$ cat config.mk
export PLATFORM = asap7
export DESIGN_NAME = eq_gain_scheduler
export DESIGN_NICKNAME = d
export VERILOG_FILES = /design/src/rtl/eq_gain_scheduler.sv
export SDC_FILE = /design/constraint.sdc
export NUM_CORES = 1
export LEC_CHECK = 0
export BUFFER_PORTS_ARGS = -buffer_cell BUFx2_ASAP7_75t_R
export CAP_MARGIN = 15
export CORE_ASPECT_RATIO = 1.1
export CORE_UTILIZATION = 65
export CORNER = BC
export DETAILED_ROUTE_END_ITERATION = 10
export GPL_TIMING_DRIVEN = 0
export PLACE_DENSITY = 0.84
export SLEW_MARGIN = 5
export SYNTH_ARGS = -nofsm -noshare
export SYNTH_HDL_FRONTEND = slang
export SYNTH_SLANG_ARGS = --single-unit
$ cat constraint.sdc
# times in ps, capacitances in fF
create_clock -name i_clk -period 550 [get_ports i_clk]
set_clock_uncertainty 20 [all_clocks]
set_input_delay 55 -clock i_clk [delete_from_list [all_inputs] [get_ports i_clk]]
set_output_delay 55 -clock i_clk [all_outputs]
set_load 10 [all_outputs]
$ cat src/rtl/eq_gain_scheduler.sv
// Six-band EQ gain store; edits mark bands dirty, one dirty band is pushed to the DSP per sample gap.
// Load latency: 1 cycle after i_dsp_done, held SET_CYC cycles; i_doneR aborts. Optional EQ_FLAT_EN adds i_flat.
module eq_gain_scheduler #(
    parameter int          NUM_BANDS  = 6,
    parameter logic [15:0] GAIN_UNITY = 16'h8000,
    parameter logic [15:0] GAIN_STEP  = 16'h0800,
    parameter logic [15:0] GAIN_MIN   = 16'h0000,
    parameter logic [15:0] GAIN_MAX   = 16'hF000,
    parameter int          SET_CYC    = 2
) (
    input  logic        i_clk,
    input  logic        i_rst,
    input  logic [2:0]  i_band,
    input  logic        i_inc,
    input  logic        i_dec,
    input  logic        i_dsp_done,
    input  logic        i_doneR,
`ifdef EQ_FLAT_EN
    input  logic        i_flat,
`endif
    output logic [15:0] o_gain,
    output logic [2:0]  o_set_gain,
    output logic [15:0] o_gain_view,
    output logic        o_pending
);

    typedef enum logic {S_IDLE, S_LOAD} state_t;

    state_t               state_q;
    logic [15:0]          gain_q [NUM_BANDS];
    logic [15:0]          gain_d [NUM_BANDS];
    logic [NUM_BANDS-1:0] dirty_q, dirty_d;
    logic [NUM_BANDS-1:0] edit_mask, load_mask;
    logic [2:0]           last_q, set_gain_q;
    logic [15:0]          gain_out_q;
    logic [7:0]           cnt_q;
    logic                 redirty_q;

    logic        flat;
    logic        band_vld, edit, complete, pick_vld, hit_load, hit_pick;
    logic [2:0]  band_idx, set_idx, pick_idx;
    logic [15:0] cur_gain, inc_val, dec_val, edit_val;
    logic [16:0] inc_sum, dec_diff;
    int          j;

`ifdef EQ_FLAT_EN
    assign flat = i_flat;
`else
    assign flat = 1'b0;
`endif

    assign band_vld = (i_band != 3'd0) && (int'(i_band) <= NUM_BANDS);
    assign band_idx = i_band - 3'd1;
    assign set_idx  = set_gain_q - 3'd1;
    assign cur_gain = band_vld ? gain_q[band_idx] : 16'd0;

    // Saturating arithmetic in 17 bits so a step never wraps past either bound.
    assign inc_sum  = {1'b0, cur_gain} + {1'b0, GAIN_STEP};
    assign dec_diff = {1'b0, cur_gain} - {1'b0, GAIN_STEP};
    assign inc_val  = (inc_sum > {1'b0, GAIN_MAX}) ? GAIN_MAX : inc_sum[15:0];
    assign dec_val  = (dec_diff[16] || (dec_diff[15:0] < GAIN_MIN)) ? GAIN_MIN : dec_diff[15:0];
    assign edit_val = i_inc ? inc_val : dec_val;
    assign edit     = band_vld && (i_inc ^ i_dec) && !flat;

    assign edit_mask = NUM_BANDS'(1) << band_idx;
    assign load_mask = NUM_BANDS'(1) << set_idx;
    assign complete  = (state_q == S_LOAD) && !i_doneR && (cnt_q == 8'(SET_CYC));
    assign hit_load  = flat || (edit && (i_band == set_gain_q));
    assign hit_pick  = flat || (edit && (band_idx == pick_idx));

    always_comb begin
        for (int k = 0; k < NUM_BANDS; k++) begin
            gain_d[k] = gain_q[k];
            if (flat)
                gain_d[k] = GAIN_UNITY;
            else if (edit && (int'(band_idx) == k))
                gain_d[k] = edit_val;
        end
    end

    // An edit or flat landing on the band in flight keeps it dirty past completion.
    always_comb begin
        dirty_d = dirty_q;
        if (complete && !redirty_q)
            dirty_d = dirty_d & ~load_mask;
        if (edit)
            dirty_d = dirty_d | edit_mask;
        if (flat)
            dirty_d = '1;
    end

    // Rotating search starts at the band after the last one fully loaded.
    always_comb begin
        pick_vld = 1'b0;
        pick_idx = 3'd0;
        j        = 0;
        for (int k = 0; k < NUM_BANDS; k++) begin
            j = (int'(last_q) + k) % NUM_BANDS;
            if (!pick_vld && dirty_q[j]) begin
                pick_vld = 1'b1;
                pick_idx = 3'(j);
            end
        end
    end

    always_ff @(posedge i_clk) begin
        if (i_rst) begin
            state_q    <= S_IDLE;
            for (int k = 0; k < NUM_BANDS; k++)
                gain_q[k] <= GAIN_UNITY;
            dirty_q    <= '1;
            last_q     <= 3'd0;
            set_gain_q <= 3'd0;
            gain_out_q <= 16'd0;
            cnt_q      <= 8'd0;
            redirty_q  <= 1'b0;
        end else begin
            for (int k = 0; k < NUM_BANDS; k++)
                gain_q[k] <= gain_d[k];
            dirty_q <= dirty_d;
            case (state_q)
                S_IDLE: begin
                    if (i_dsp_done && !i_doneR && pick_vld) begin
                        state_q    <= S_LOAD;
                        set_gain_q <= pick_idx + 3'd1;
                        gain_out_q <= gain_q[pick_idx];
                        cnt_q      <= 8'd1;
                        redirty_q  <= hit_pick;
                    end
                end
                S_LOAD: begin
                    if (hit_load)
                        redirty_q <= 1'b1;
                    if (i_doneR) begin
                        state_q    <= S_IDLE;
                        set_gain_q <= 3'd0;
                        cnt_q      <= 8'd0;
                    end else if (complete) begin
                        state_q    <= S_IDLE;
                        last_q     <= set_gain_q;
                        set_gain_q <= 3'd0;
                        cnt_q      <= 8'd0;
                    end else begin
                        cnt_q <= cnt_q + 8'd1;
                    end
                end
                default: state_q <= S_IDLE;
            endcase
        end
    end

    assign o_gain      = gain_out_q;
    assign o_set_gain  = set_gain_q;
    assign o_gain_view = cur_gain;
    assign o_pending   = |dirty_q;

endmodule

# After elaboration in Yosys (flattened, before gate mapping)
# Memories as Yosys holds them, arrays and structs flattened. A register that Yosys moved wholly into a read port is not among the register bits.
# Index checks and enable logic that the tools add are counted.
# totals
n_memories	1
word_cells	169
regBits	22
ramBits	96
# memory_table
memory	depth	width	rd	rd_ports_with_merged_regs	wr	line	text
gain_q	6	16	2	1	6	30	logic [15:0] gain_q [NUM_BANDS];
# op_classes
bitwise_logic	12
n_div	6
reduce_logical	40
shifts	2
mux	66
add_sub_neg	11
n_lt_le_gt_ge	8
eq_ne	17
# ops
cell	n
two-way mux 16 bit	16
less-than comparator 32 x 5 -> 1 bit (second input constant)	6
modulo 32 x 4 -> 32 bit (second input constant)	5
modulo 4 x 4 -> 32 bit (second input constant)	1
two-way mux 3 bit	9
two-way mux 1 bit	26
two-way mux 8 bit	3
logical AND 1 bit	20
binary-select mux 1 bit (select 3 bit)	6
AND reduction 2 bit	9
adder 16 x 12 -> 17 bit (second input constant)	1
greater-than comparator 17 x 16 -> 1 bit (second input constant)	1
subtractor 16 x 12 -> 17 bit (second input constant)	1
one-hot mux 8 bit (2 select lines)	1
equality test 3 bit (second input constant)	4
two-way mux 6 bit	2
<< shifter 1 x 3 -> 6 bit (first input constant)	2
adder 3 x 2 -> 4 bit (second input constant)	2
adder 3 x 3 -> 4 bit (second input constant)	2
adder 8 x 1 -> 8 bit (second input constant)	1
equality test 8 x 2 -> 1 bit (second input constant)	1
logical NOT 1 bit	7
AND 6 bit	1
equality test 3 bit	2
other kinds (20)	33

# Logic depth before layout (Yosys ltp)
# Gate-level depths: netlist (run 1).
# depth
ltp_word	24
ltp_mapped	14
mapped_depth_nobuf	10

# Least setup slack after synthesis (run 1)
# OpenSTA, ideal clock, no wires.
# synth_path
kind	input port to flip-flop
from	input port i_band[2]
to	memory gain_q[1][11]
t_required_ps	516.5
stages	13
arrival_ps	324.6
setup_slack_ps	191.9
cell_sequence	BUFx2 INVx1 AND2x2 BUFx2 AO21x1 AO21x1 BUFx2 OR4x1 OR3x1 AOI21x1 BUFx2 NAND2x1 OAI22x1
# synth_lines
element	line	text
start: declaration	13	input logic [2:0] i_band,
end: declaration	30	

# Worst setup path after layout (run 1)
# layout_path
from	register last_q[1]
to	register gain_out_q[11] (netlist: o_gain[11]), read port of gain_q
# layout_between
elab_chain_len	22
# layout_rtl
element	line	text
start: declaration	34	logic [2:0] last_q, set_gain_q;
start signal: assignment	140	last_q <= set_gain_q;
parallel branches: the longest is 22 deep, another holds modulo 32 x 4 -> 32 bit	--	
end: declaration	35	logic [15:0] gain_out_q;
# Parallel ways; which one is timed is not known. The select of a mux whose other input is x is not followed.
# A chain may end at the register's enable or synchronous reset.

==> results.ini, run 1 <==
[clock_network]
cts-root-buf = BUFx4
cts_buffers = 17
post_cts_resized = 0
tritoncts = built
cts_hold_buffers = 2
cts_buffer_depth = 2
post-cts-setup-buffers = 0
h-tree-depth = 4
insertion_delay_ps = 66
clock_sinks = 134
clkTransAtPathRegs_ps = 13

[floorplan]
num_io_pins = 45
initial_utilization = 0.656
fp.dieW_um = 15.1
fp.dieH_um = 16.4
coreArea_um2 = 187
dieArea_um2 = 248
rows = 53

[timing]
tns_ps = 0
period_minus_slack_ps = 378
worst_pin_slew_ps = 81.1
finalMaxSlewViolations = 0
rsz0062_at_grt = no
slew_headroom = 0.747
finalHoldViolations = 0
setup_violations = 0
min_period_over_period = 0.687
fmax_mhz = 2650
worst_slack_ps = 172

[critical_path]
path_delay_family = simple AND/OR/NAND/NOR gates
crit_arrival_ps = 409
slowest_stage = DFFHQNx1
crit_buf_inv = 2
cp.required_ps = 581
worstSetupPathType = reg -> reg
path_max_fanout = 10
crit_chain = INVx1 > AND2x2 > AO22x1 > AO21x1 > OR3x1 > OR3x1 > AND3x1 > BUFx2 > AND3x1 > AO211x2 > AOI221x1
start_kind = register
crit_path_end_kind = register
cpPeakStageDelay_ps = 49

[power]
vdd_ir_drop_max_mv = 4.23
p_sw_w = 0.000280
internal-power_w = 0.000725
power.leakage_nw = 93.0
pwr_density_cell_nw_per_um2 = 7390
power.share.switching = 0.278
seq_power_share = 0.382
combPwrFrac = 0.138
clkPwrFrac = 0.480

[final_layout]
area_growth_pct = 10.8
antenna_cells = 0
drive_gt1_frac = 0.301
finalNetCount = 1081
nFillCells = 1025
fin_util = 0.727

[logic_synthesis]
yosysSeqAreaShare = 0.319
synth_nets = 1017
synthXorXnorAreaFrac = 0.0171
synth_ff_type = DFFHQNx1
synthAdderAreaFrac = 0.00214
yosys_register_bits = 134
synth.avg_cell_area_um2 = 0.122
synth_comb_area_leader = compound AO/OA/AOI/OAI gates
synth_compound_area_frac = 0.353
yosys_warnings = 3
synthArstFlopShare = 0
syn-cell-area_um2 = 123
synth_cell_type_count = 43
syn_inst = 1008
synth-simple-area-share = 0.205

[placement]
numPortBuffers = 43
dp_hpwl_um = 2400
gp_congestion = 0.676
pre_cts_ws_ps = 148

[min_path]
min_path_type = in -> reg

[route]
viasPerCell = 8.69
finalWirelength_um = 3380
drt_first_iter_violations = 351
drc_errors = 0
antenna_left = 0
via_count = 10400
drt_first_pass_iters = 4
wl_per_cell_um = 2.83

[grt]
overflow = 0
grt_use_total = 0.165
grt_pass1_vias = 9220
grt_pass1_wl_um = 4950
grt_use_m2 = 0.353
use_m4 = 0.0541
grt_use_m3 = 0.352
grt_start_max_net_pins = 17
busiest_layer = M2

[status]
status = finished clean

[flow_run]
cap_violations = 0

==> cell type report <==
type	instances	area, um2	share of cell area
buffer	89	7.00	0.0515
multi-input combinational	652	70.7	0.520
clock buffer	23	5.47	0.0402
sequential	134	39.1	0.287
timing repair buffer	45	3.28	0.0241
inverter	133	5.85	0.0430
clock inverter	9	1.46	0.0107
tap	106	3.09	0.0227
==> cell usage in the layout, fill, tap and decap left out, types with 8 or more instances in the layout <==
cell type	synthesis	layout
AND2x2	52	52
AND3x1	68	68
AND4x1	14	14
AO21x1	100	100
AO221x1	9	9
AO22x1	13	13
AO32x1	80	80
AOI211x1	15	15
AOI21x1	13	13
AOI22x1	10	10
BUFx10	0	16
BUFx2	74	119
BUFx3	10	10
DFFHQNx1	134	134
INVx1	131	131
NAND2x1	40	40
NOR2x1	46	46
OA211x2	19	19
OA21x2	38	38
OA31x2	16	16
OAI21x1	20	20
OAI22x1	15	15
OR2x2	8	8
OR3x1	32	32
XNOR2x2	9	9
==> final timing paths <==
kind                    from          to  slack [ps]  depth (start not counted)
hold / removal         i_rst     state_q          10                          4
hold reg to reg   dirty_q[4]  dirty_q[4]          18                          1
setup / recovery   last_q[1]  o_gain[11]         172                         11
setup reg to reg   last_q[1]  o_gain[11]         172                         11
==> cells by family (layout without fill, tap and decap cells) <==
logic type,count (synthesis),after routing
DFF,134,134
adders and majority gates,2,2
xor gates and xnor gates,13,13
buffers and inverters,222,299
and+or+nand+nor,277,277
AOI/OAI and AO/OA,360,360
==> through the flow <==
step | power (W) | hold WS [ps] | instances | cell area [um2]
after floorplan | 0.000504 | 15.7 | 1008 | 123
after global placement | 0.000529 | 18.0 | 1157 | 129
after detailed placement | 0.000530 | 18.1 | 1157 | 129
after CTS | 0.000999 | 11.8 | 1191 | 136
after global routing | 0.00102 | 9.30 | 1191 | 136
final | 0.00100 | 9.83 | 1191 | 136
==> power groups by stage <==
stage	Sequential (W)	Combinational [W]	Clock (W)
floorplan	0.000394	0.000109	0
global placement	0.000395	0.000134	0
detailed placement	0.000395	0.000135	0
CTS	0.000384	0.000136	0.000479
global route	0.000384	0.000141	0.000491
finish	0.000383	0.000139	0.000482
==> state kept, by name, indices dropped and copies added, names as in the netlist <==
name and cells:
cnt_q 8, dirty_q 6, gain_q 96, last_q 3, o_gain 16, o_set_gain 3, redirty_q 1, state_q 1
==> synthesized netlist by cell type, drive strengths merged, types with 2 or more instances <==
cell type | n | area share
AOI22 | 10 | 0.012
AND4 | 14 | 0.012
AO221 | 9 | 0.011
AOI21 | 13 | 0.012
AND2 | 53 | 0.038
OR4 | 7 | 0.0058
OR3 | 33 | 0.024
XNOR2 | 10 | 0.013
INV | 133 | 0.048
AOI211 | 15 | 0.021
NOR2 | 46 | 0.033
OR5 | 2 | 0.0019
BUF | 89 | 0.057
AND5 | 2 | 0.0033
OA31 | 16 | 0.029
AO32 | 81 | 0.077
OA21 | 38 | 0.032
OAI21 | 20 | 0.019
XOR2 | 3 | 0.0039
AO22 | 13 | 0.014
NOR3 | 2 | 0.0026
OA211 | 19 | 0.018
AO21 | 100 | 0.071
MAJ | 2 | 0.0021
AOI221 | 4 | 0.0067
DFFHQN | 134 | 0.32
AO211 | 5 | 0.0095
OAI22 | 15 | 0.018
NAND2 | 40 | 0.029
OR2 | 8 | 0.0057
AND3 | 69 | 0.049
==> metal layers <==
| metal | part of all wire | wire length [um] | vias to the layer above |
|---|---|---|---|
| M1 | - | - | 3746 |
| M3 | 0.51 | 1710 | 1032 |
| M2 | 0.30 | 1010 | 5426 |
| M7 | 0 | 0 | - |
| M6 | 0.0041 | 14 | 0 |
| M4 | 0.16 | 547 | 132 |
| M5 | 0.028 | 96 | 16 |
==> worst register-to-register path: stages (launching register included) <==
cell      delay, ps
DFFHQNx1         49
INVx1            23
AND2x2           31
AO22x1           35
AO21x1           28
OR3x1            32
OR3x1            30
AND3x1           33
BUFx2            34
AND3x1           21
AO211x2          19
AOI221x1         13
No activity file was read; power rests on OpenSTA's default activity.
==> run 2: changes to the inputs <==
Settings changed: CORE_UTILIZATION 65 to 56, PLACE_DENSITY 0.84 to 0.77.
Clock period 550 ps to 335 ps, I/O delays scaled along.
==> results.ini, run 2 (same netlist as run 1, synthesis figures left out) <==
[final_layout]
antenna_cells = 0  ; unchanged
finalNetCount = 1133  ; was 1,081
design_area_um2 = 143  ; was 136 um2
area_growth_pct = 16.8  ; was 10.8%
regMostFlops = gain_q  ; unchanged
largest_reg_flops = 96  ; unchanged
layout_common_cells = 131 x DFFHQNx1, 130 x INVx1, 104 x BUFx2  ; was 134 x DFFHQNx1, 131 x INVx1, 119 x BUFx2
final_common_cell = DFFHQNx1  ; unchanged
drive_gt1_frac = 0.352  ; was 0.301
stdcell_count = 1251  ; was 1,191
nFillCells = 1131  ; was 1,025

[route]
antenna_left = 0  ; unchanged
drc_errors = 0  ; unchanged
wl_per_cell_um = 2.82  ; was 2.83 um
viasPerCell = 8.43  ; was 8.69
drt_first_pass_iters = 4  ; unchanged
finalWirelength_um = 3530  ; was 3380 um
drt_first_iter_violations = 249  ; was 351
via_count = 10500  ; was 10,400

[placement]
placed_area_um2 = 129  ; about the same
gp_congestion = 0.657  ; was 0.676
dp_hpwl_um = 2440  ; was 2400 um
numPlacedInstances = 1165  ; was 1,157
pre_cts_ws_ps = -52.8  ; was 148 ps
numPortBuffers = 43  ; unchanged

[critical_path]
crit_arrival_ps = 377  ; was 409 ps
reg2regPathDepth = 12  ; was 11
endpoint = o_gain[11]  ; unchanged
path_max_fanout = 7  ; was 10
cp-startpoint = last_q[1]  ; unchanged
cp.required_ps = 365  ; was 581 ps
start_kind = register  ; unchanged
rrSetupSlack_ps = -12  ; was 172 ps
crit_path_end_kind = register  ; unchanged
r2r-start = last_q[1]  ; unchanged
r2r-end = o_gain[11]  ; unchanged
worstSetupPathType = reg -> reg  ; unchanged

[grt]
grt_start_max_net_pins = 17  ; unchanged
grt_pass1_wl_um = 5080  ; was 4950 um
overflow = 0  ; unchanged
grt_pass1_vias = 9176  ; was 9,220
grt_use_total = 0.147  ; was 0.165

[clock_network]
insertion_delay_ps = 64  ; was 66 ps
clock_sinks = 134  ; unchanged
cts-root-buf = BUFx4  ; unchanged
h-tree-depth = 4  ; unchanged
cts_buffer_depth = 2  ; unchanged
tritoncts = built  ; unchanged
cts_buffers = 17  ; unchanged
clkTransAtPathRegs_ps = 14  ; was 13 ps

[timing]
setup_violations = 21  ; was 0
rsz0062_at_grt = yes  ; was no
slew_headroom = 0.738  ; was 0.747
tns_ps = -152  ; was 0 ps
min_period_over_period = 1.04  ; was 0.687
worst_pin_slew_ps = 84.0  ; was 81.1 ps
finalMaxSlewViolations = 0  ; unchanged
worst_slack_ps = -12.5  ; was 172 ps
hold_slack_ps = 9.82  ; was 9.83 ps
fmax_mhz = 2880  ; was 2650 MHz
finalHoldViolations = 0  ; unchanged
period_minus_slack_ps = 347  ; was 378 ps

[power]
vdd_ir_drop_max_mv = 4.80  ; was 4.23 mV
pwr_density_cell_nw_per_um2 = 11700  ; was 7390 nW/um2
power.leakage_nw = 104  ; was 93.0 nW

[floorplan]
dieArea_um2 = 282  ; was 248 um2
rows = 57  ; was 53
coreArea_um2 = 216  ; was 187 um2
fp.dieW_um = 16.1  ; was 15.1 um
fp.dieH_um = 17.5  ; was 16.4 um
num_io_pins = 45  ; unchanged
initial_utilization = 0.568  ; was 0.656

[status]
violations = setup timing
status = finished, violations left  ; was finished clean

[flow_run]
cap_violations = 0  ; unchanged

[min_path]
min_path_type = in -> reg  ; unchanged

[run 2: final cells by class]
class                      count  area (um2)  share of cell area
multi-input combinational    652        71.8               0.501
clock inverter                 6       0.889             0.00621
tap                          114        3.32              0.0232
clock buffer                  26        6.01              0.0419
timing repair buffer          98        8.46              0.0590
buffer                        88        7.74              0.0541
inverter                     133        5.88              0.0410
sequential                   134        39.1               0.273
[run 2: worst min path at each step]
stage	startpoint	to	slack, ps	cells after the start
global placement	dirty_q[5]	dirty_q[5]	18	1
CTS	i_rst	state_q	1	5
detailed placement	dirty_q[5]	dirty_q[5]	18	1
global route	i_rst	gain_q[1][14]	10	4
floorplan	gain_q[2][15]	gain_q[2][15]	16	1
finish	i_rst	gain_q[0][13]	10	4
[run 2: metrics by stage]
stage               utilization  power, W
floorplan                     -  0.000828
global placement          0.599  0.000871
detailed placement        0.599  0.000872
CTS                       0.648   0.00167
global route              0.663   0.00170
finish                    0.663   0.00168
[run 2: timing repair]
| item | in CTS | in global routing |
|---|---|---|
| setup buffers | 20 | 26 |
| gates resized for setup | 40 | 18 |
| pin swaps | 17 | 23 |
| cloned | 3 | 0 |
| endpoints found under the setup margin | 24 | 27 |
| hold endpoints to repair | 16 | 0 |
| hold buffers | 6 | 0 |
[run 2: report_power, final]
| part | switching (W) | internal (W) | total, W |
|---|---|---|---|
| registers | 0.00000947 | 0.000620 | 0.000630 |
| logic | 0.000151 | 0.0000835 | 0.000235 |
| clock network | 0.000286 | 0.000527 | 0.000813 |
[run 2: layer usage]
layer	GRT usage	vias up	routed length [um]
M2	0.313	5631	1110
M4	0.0526	120	529
M6	0	0	1
M3	0.310	942	1770
M1	-	3847	-
M7	0	-	0
M5	0.0379	4	116
[run 2: critical path, cell delays in order (launching register included)]
cell,delay [ps]
DFFHQNx2,49
BUFx6f,17
XNOR2x1,18
AND2x2,19
AO21x2,18
AO32x2,30
AND5x2,31
AND3x4,22
OR3x2,35
BUFx6f,21
AO21x1,16
AO211x2,19
AOI221x1,12
==> run 3: changes to the inputs <==
Settings changed: RECOVER_POWER set to 50.
==> results.ini, run 3 (same netlist as run 1, synthesis figures left out) <==
[placement]
gp_congestion = 0.657  ; unchanged
placed_area_um2 = 129  ; unchanged
dp_hpwl_um = 2440  ; unchanged
numPortBuffers = 43  ; unchanged
pre_cts_ws_ps = -52.8  ; unchanged

[power]
vdd_ir_drop_max_mv = 4.80  ; about the same
power.leakage_nw = 104  ; about the same
pwr_density_cell_nw_per_um2 = 11700  ; about the same

[clock_network]
tritoncts = built  ; unchanged
insertion_delay_ps = 65  ; was 64 ps
h-tree-depth = 4  ; unchanged
cts-root-buf = BUFx4  ; unchanged
cts_buffers = 17  ; unchanged
clkTransAtPathRegs_ps = 13  ; was 14 ps
clock_sinks = 134  ; unchanged
cts_buffer_depth = 2  ; unchanged

[critical_path]
crit_arrival_ps = 378  ; was 377 ps
start_kind = register  ; unchanged
crit_path_end_kind = register  ; unchanged
path_max_fanout = 7  ; unchanged
cp.required_ps = 365  ; about the same
worstSetupPathType = reg -> reg  ; unchanged

[flow_run]
cap_violations = 0  ; unchanged

[final_layout]
final_common_cell = DFFHQNx1  ; unchanged
regMostFlops = gain_q  ; unchanged
finalNetCount = 1133  ; unchanged
design_area_um2 = 143  ; about the same
layout_common_cells = 131 x DFFHQNx1, 130 x INVx1, 111 x BUFx2  ; was 131 x DFFHQNx1, 130 x INVx1, 104 x BUFx2
antenna_cells = 0  ; unchanged
largest_reg_flops = 96  ; unchanged
area_growth_pct = 16.7  ; was 16.8%
drive_gt1_frac = 0.352  ; unchanged
nFillCells = 1138  ; was 1,131

[status]
violations = setup timing  ; unchanged
status = finished, violations left  ; unchanged

[route]
drt_first_iter_violations = 227  ; was 249
wl_per_cell_um = 2.82  ; about the same
via_count = 10500  ; about the same
antenna_left = 0  ; unchanged
drt_first_pass_iters = 4  ; unchanged
finalWirelength_um = 3530  ; about the same
drc_errors = 0  ; unchanged
viasPerCell = 8.42  ; was 8.43

[timing]
fmax_mhz = 2870  ; was 2880 MHz
slew_headroom = 0.736  ; was 0.738
finalMaxSlewViolations = 0  ; unchanged
setup_violations = 21  ; unchanged
worst_slack_ps = -13.1  ; was -12.5 ps
finalHoldViolations = 0  ; unchanged
period_minus_slack_ps = 348  ; was 347 ps
rsz0062_at_grt = yes  ; unchanged
worst_pin_slew_ps = 84.5  ; was 84.0 ps
min_period_over_period = 1.04  ; about the same

[floorplan]
fp.dieH_um = 17.5  ; unchanged
initial_utilization = 0.568  ; unchanged
dieArea_um2 = 282  ; unchanged
rows = 57  ; unchanged
coreArea_um2 = 216  ; unchanged
fp.dieW_um = 16.1  ; unchanged
num_io_pins = 45  ; unchanged

[grt]
grt_pass1_wl_um = 5080  ; unchanged
grt_start_max_net_pins = 17  ; unchanged
overflow = 0  ; unchanged
grt_use_total = 0.147  ; unchanged
grt_pass1_vias = 9176  ; unchanged

[min_path]
min_path_type = in -> reg  ; unchanged

## run 3: cell count changes in the layout (fill, tap and decap cells not counted)
cell	before	now
BUFx2	104	111
BUFx3	57	50
## run 3: critical path, cell delays in order (launching register included)
cell	delay, ps
DFFHQNx2	49
BUFx6f	17
XNOR2x1	19
AND2x2	19
AO21x2	18
AO32x2	30
AND5x2	31
AND3x4	22
OR3x2	35
BUFx6f	21
AO21x1	17
AO211x2	19
AOI221x1	12
## run 3: where the power goes
part	leakage (nW)	internal, W	switching [W]
Sequential	21.7	0.000620	0.00000946
Clock	6.42	0.000527	0.000286
Combinational	75.5	0.0000829	0.000151
## run 3: metrics by stage
step	util	cells	power, W	hold slack, ps	TNS [ps]
after floorplan	-	1008	0.000828	15.7	-4.09
after global placement	0.599	1165	0.000871	17.6	-3974
after detailed placement	0.599	1165	0.000872	17.8	-4086
after CTS	0.648	1225	0.00167	1.28	-189
after global routing	0.662	1251	0.00170	9.67	-245
final	0.662	1251	0.00168	11.7	-163
## run 3: timing repair
item,CTS,global route
setup endpoints to repair,24,27
gates resized for setup,40,18
cloned,3,0
hold endpoints to repair,16,0
setup buffers,20,26
hold buffers,6,0
pin swaps,17,23
## run 3: per-layer routing
metal	vias up	routed length, um	global-route usage
M7	-	0	0
M6	0	1	0
M5	2	114	0.0379
M4	124	519	0.0526
M3	958	1770	0.310
M2	5598	1120	0.313
M1	3847	-	-
## run 3: path summary, 6_finish.rpt
kind	from	to	slack, ps	cells after the start
setup / recovery	last_q[1]	o_gain[11]	-13	12
hold reg to reg	dirty_q[5]	dirty_q[5]	18	1
hold / removal	i_rst	gain_q[0][13]	12	4
setup reg to reg	last_q[1]	o_gain[11]	-13	12
## run 3: area by class of cell
class	instances	area [um2]	share of cell area
Clock buffer	26	6.01	0.0420
Timing Repair Buffer	98	8.46	0.0591
Sequential cell	134	39.1	0.273
Inverter	133	5.88	0.0411
Tap cell	114	3.32	0.0232
Buffer	88	7.64	0.0534
Multi-Input combinational cell	652	71.8	0.502
Clock inverter	6	0.889	0.00621
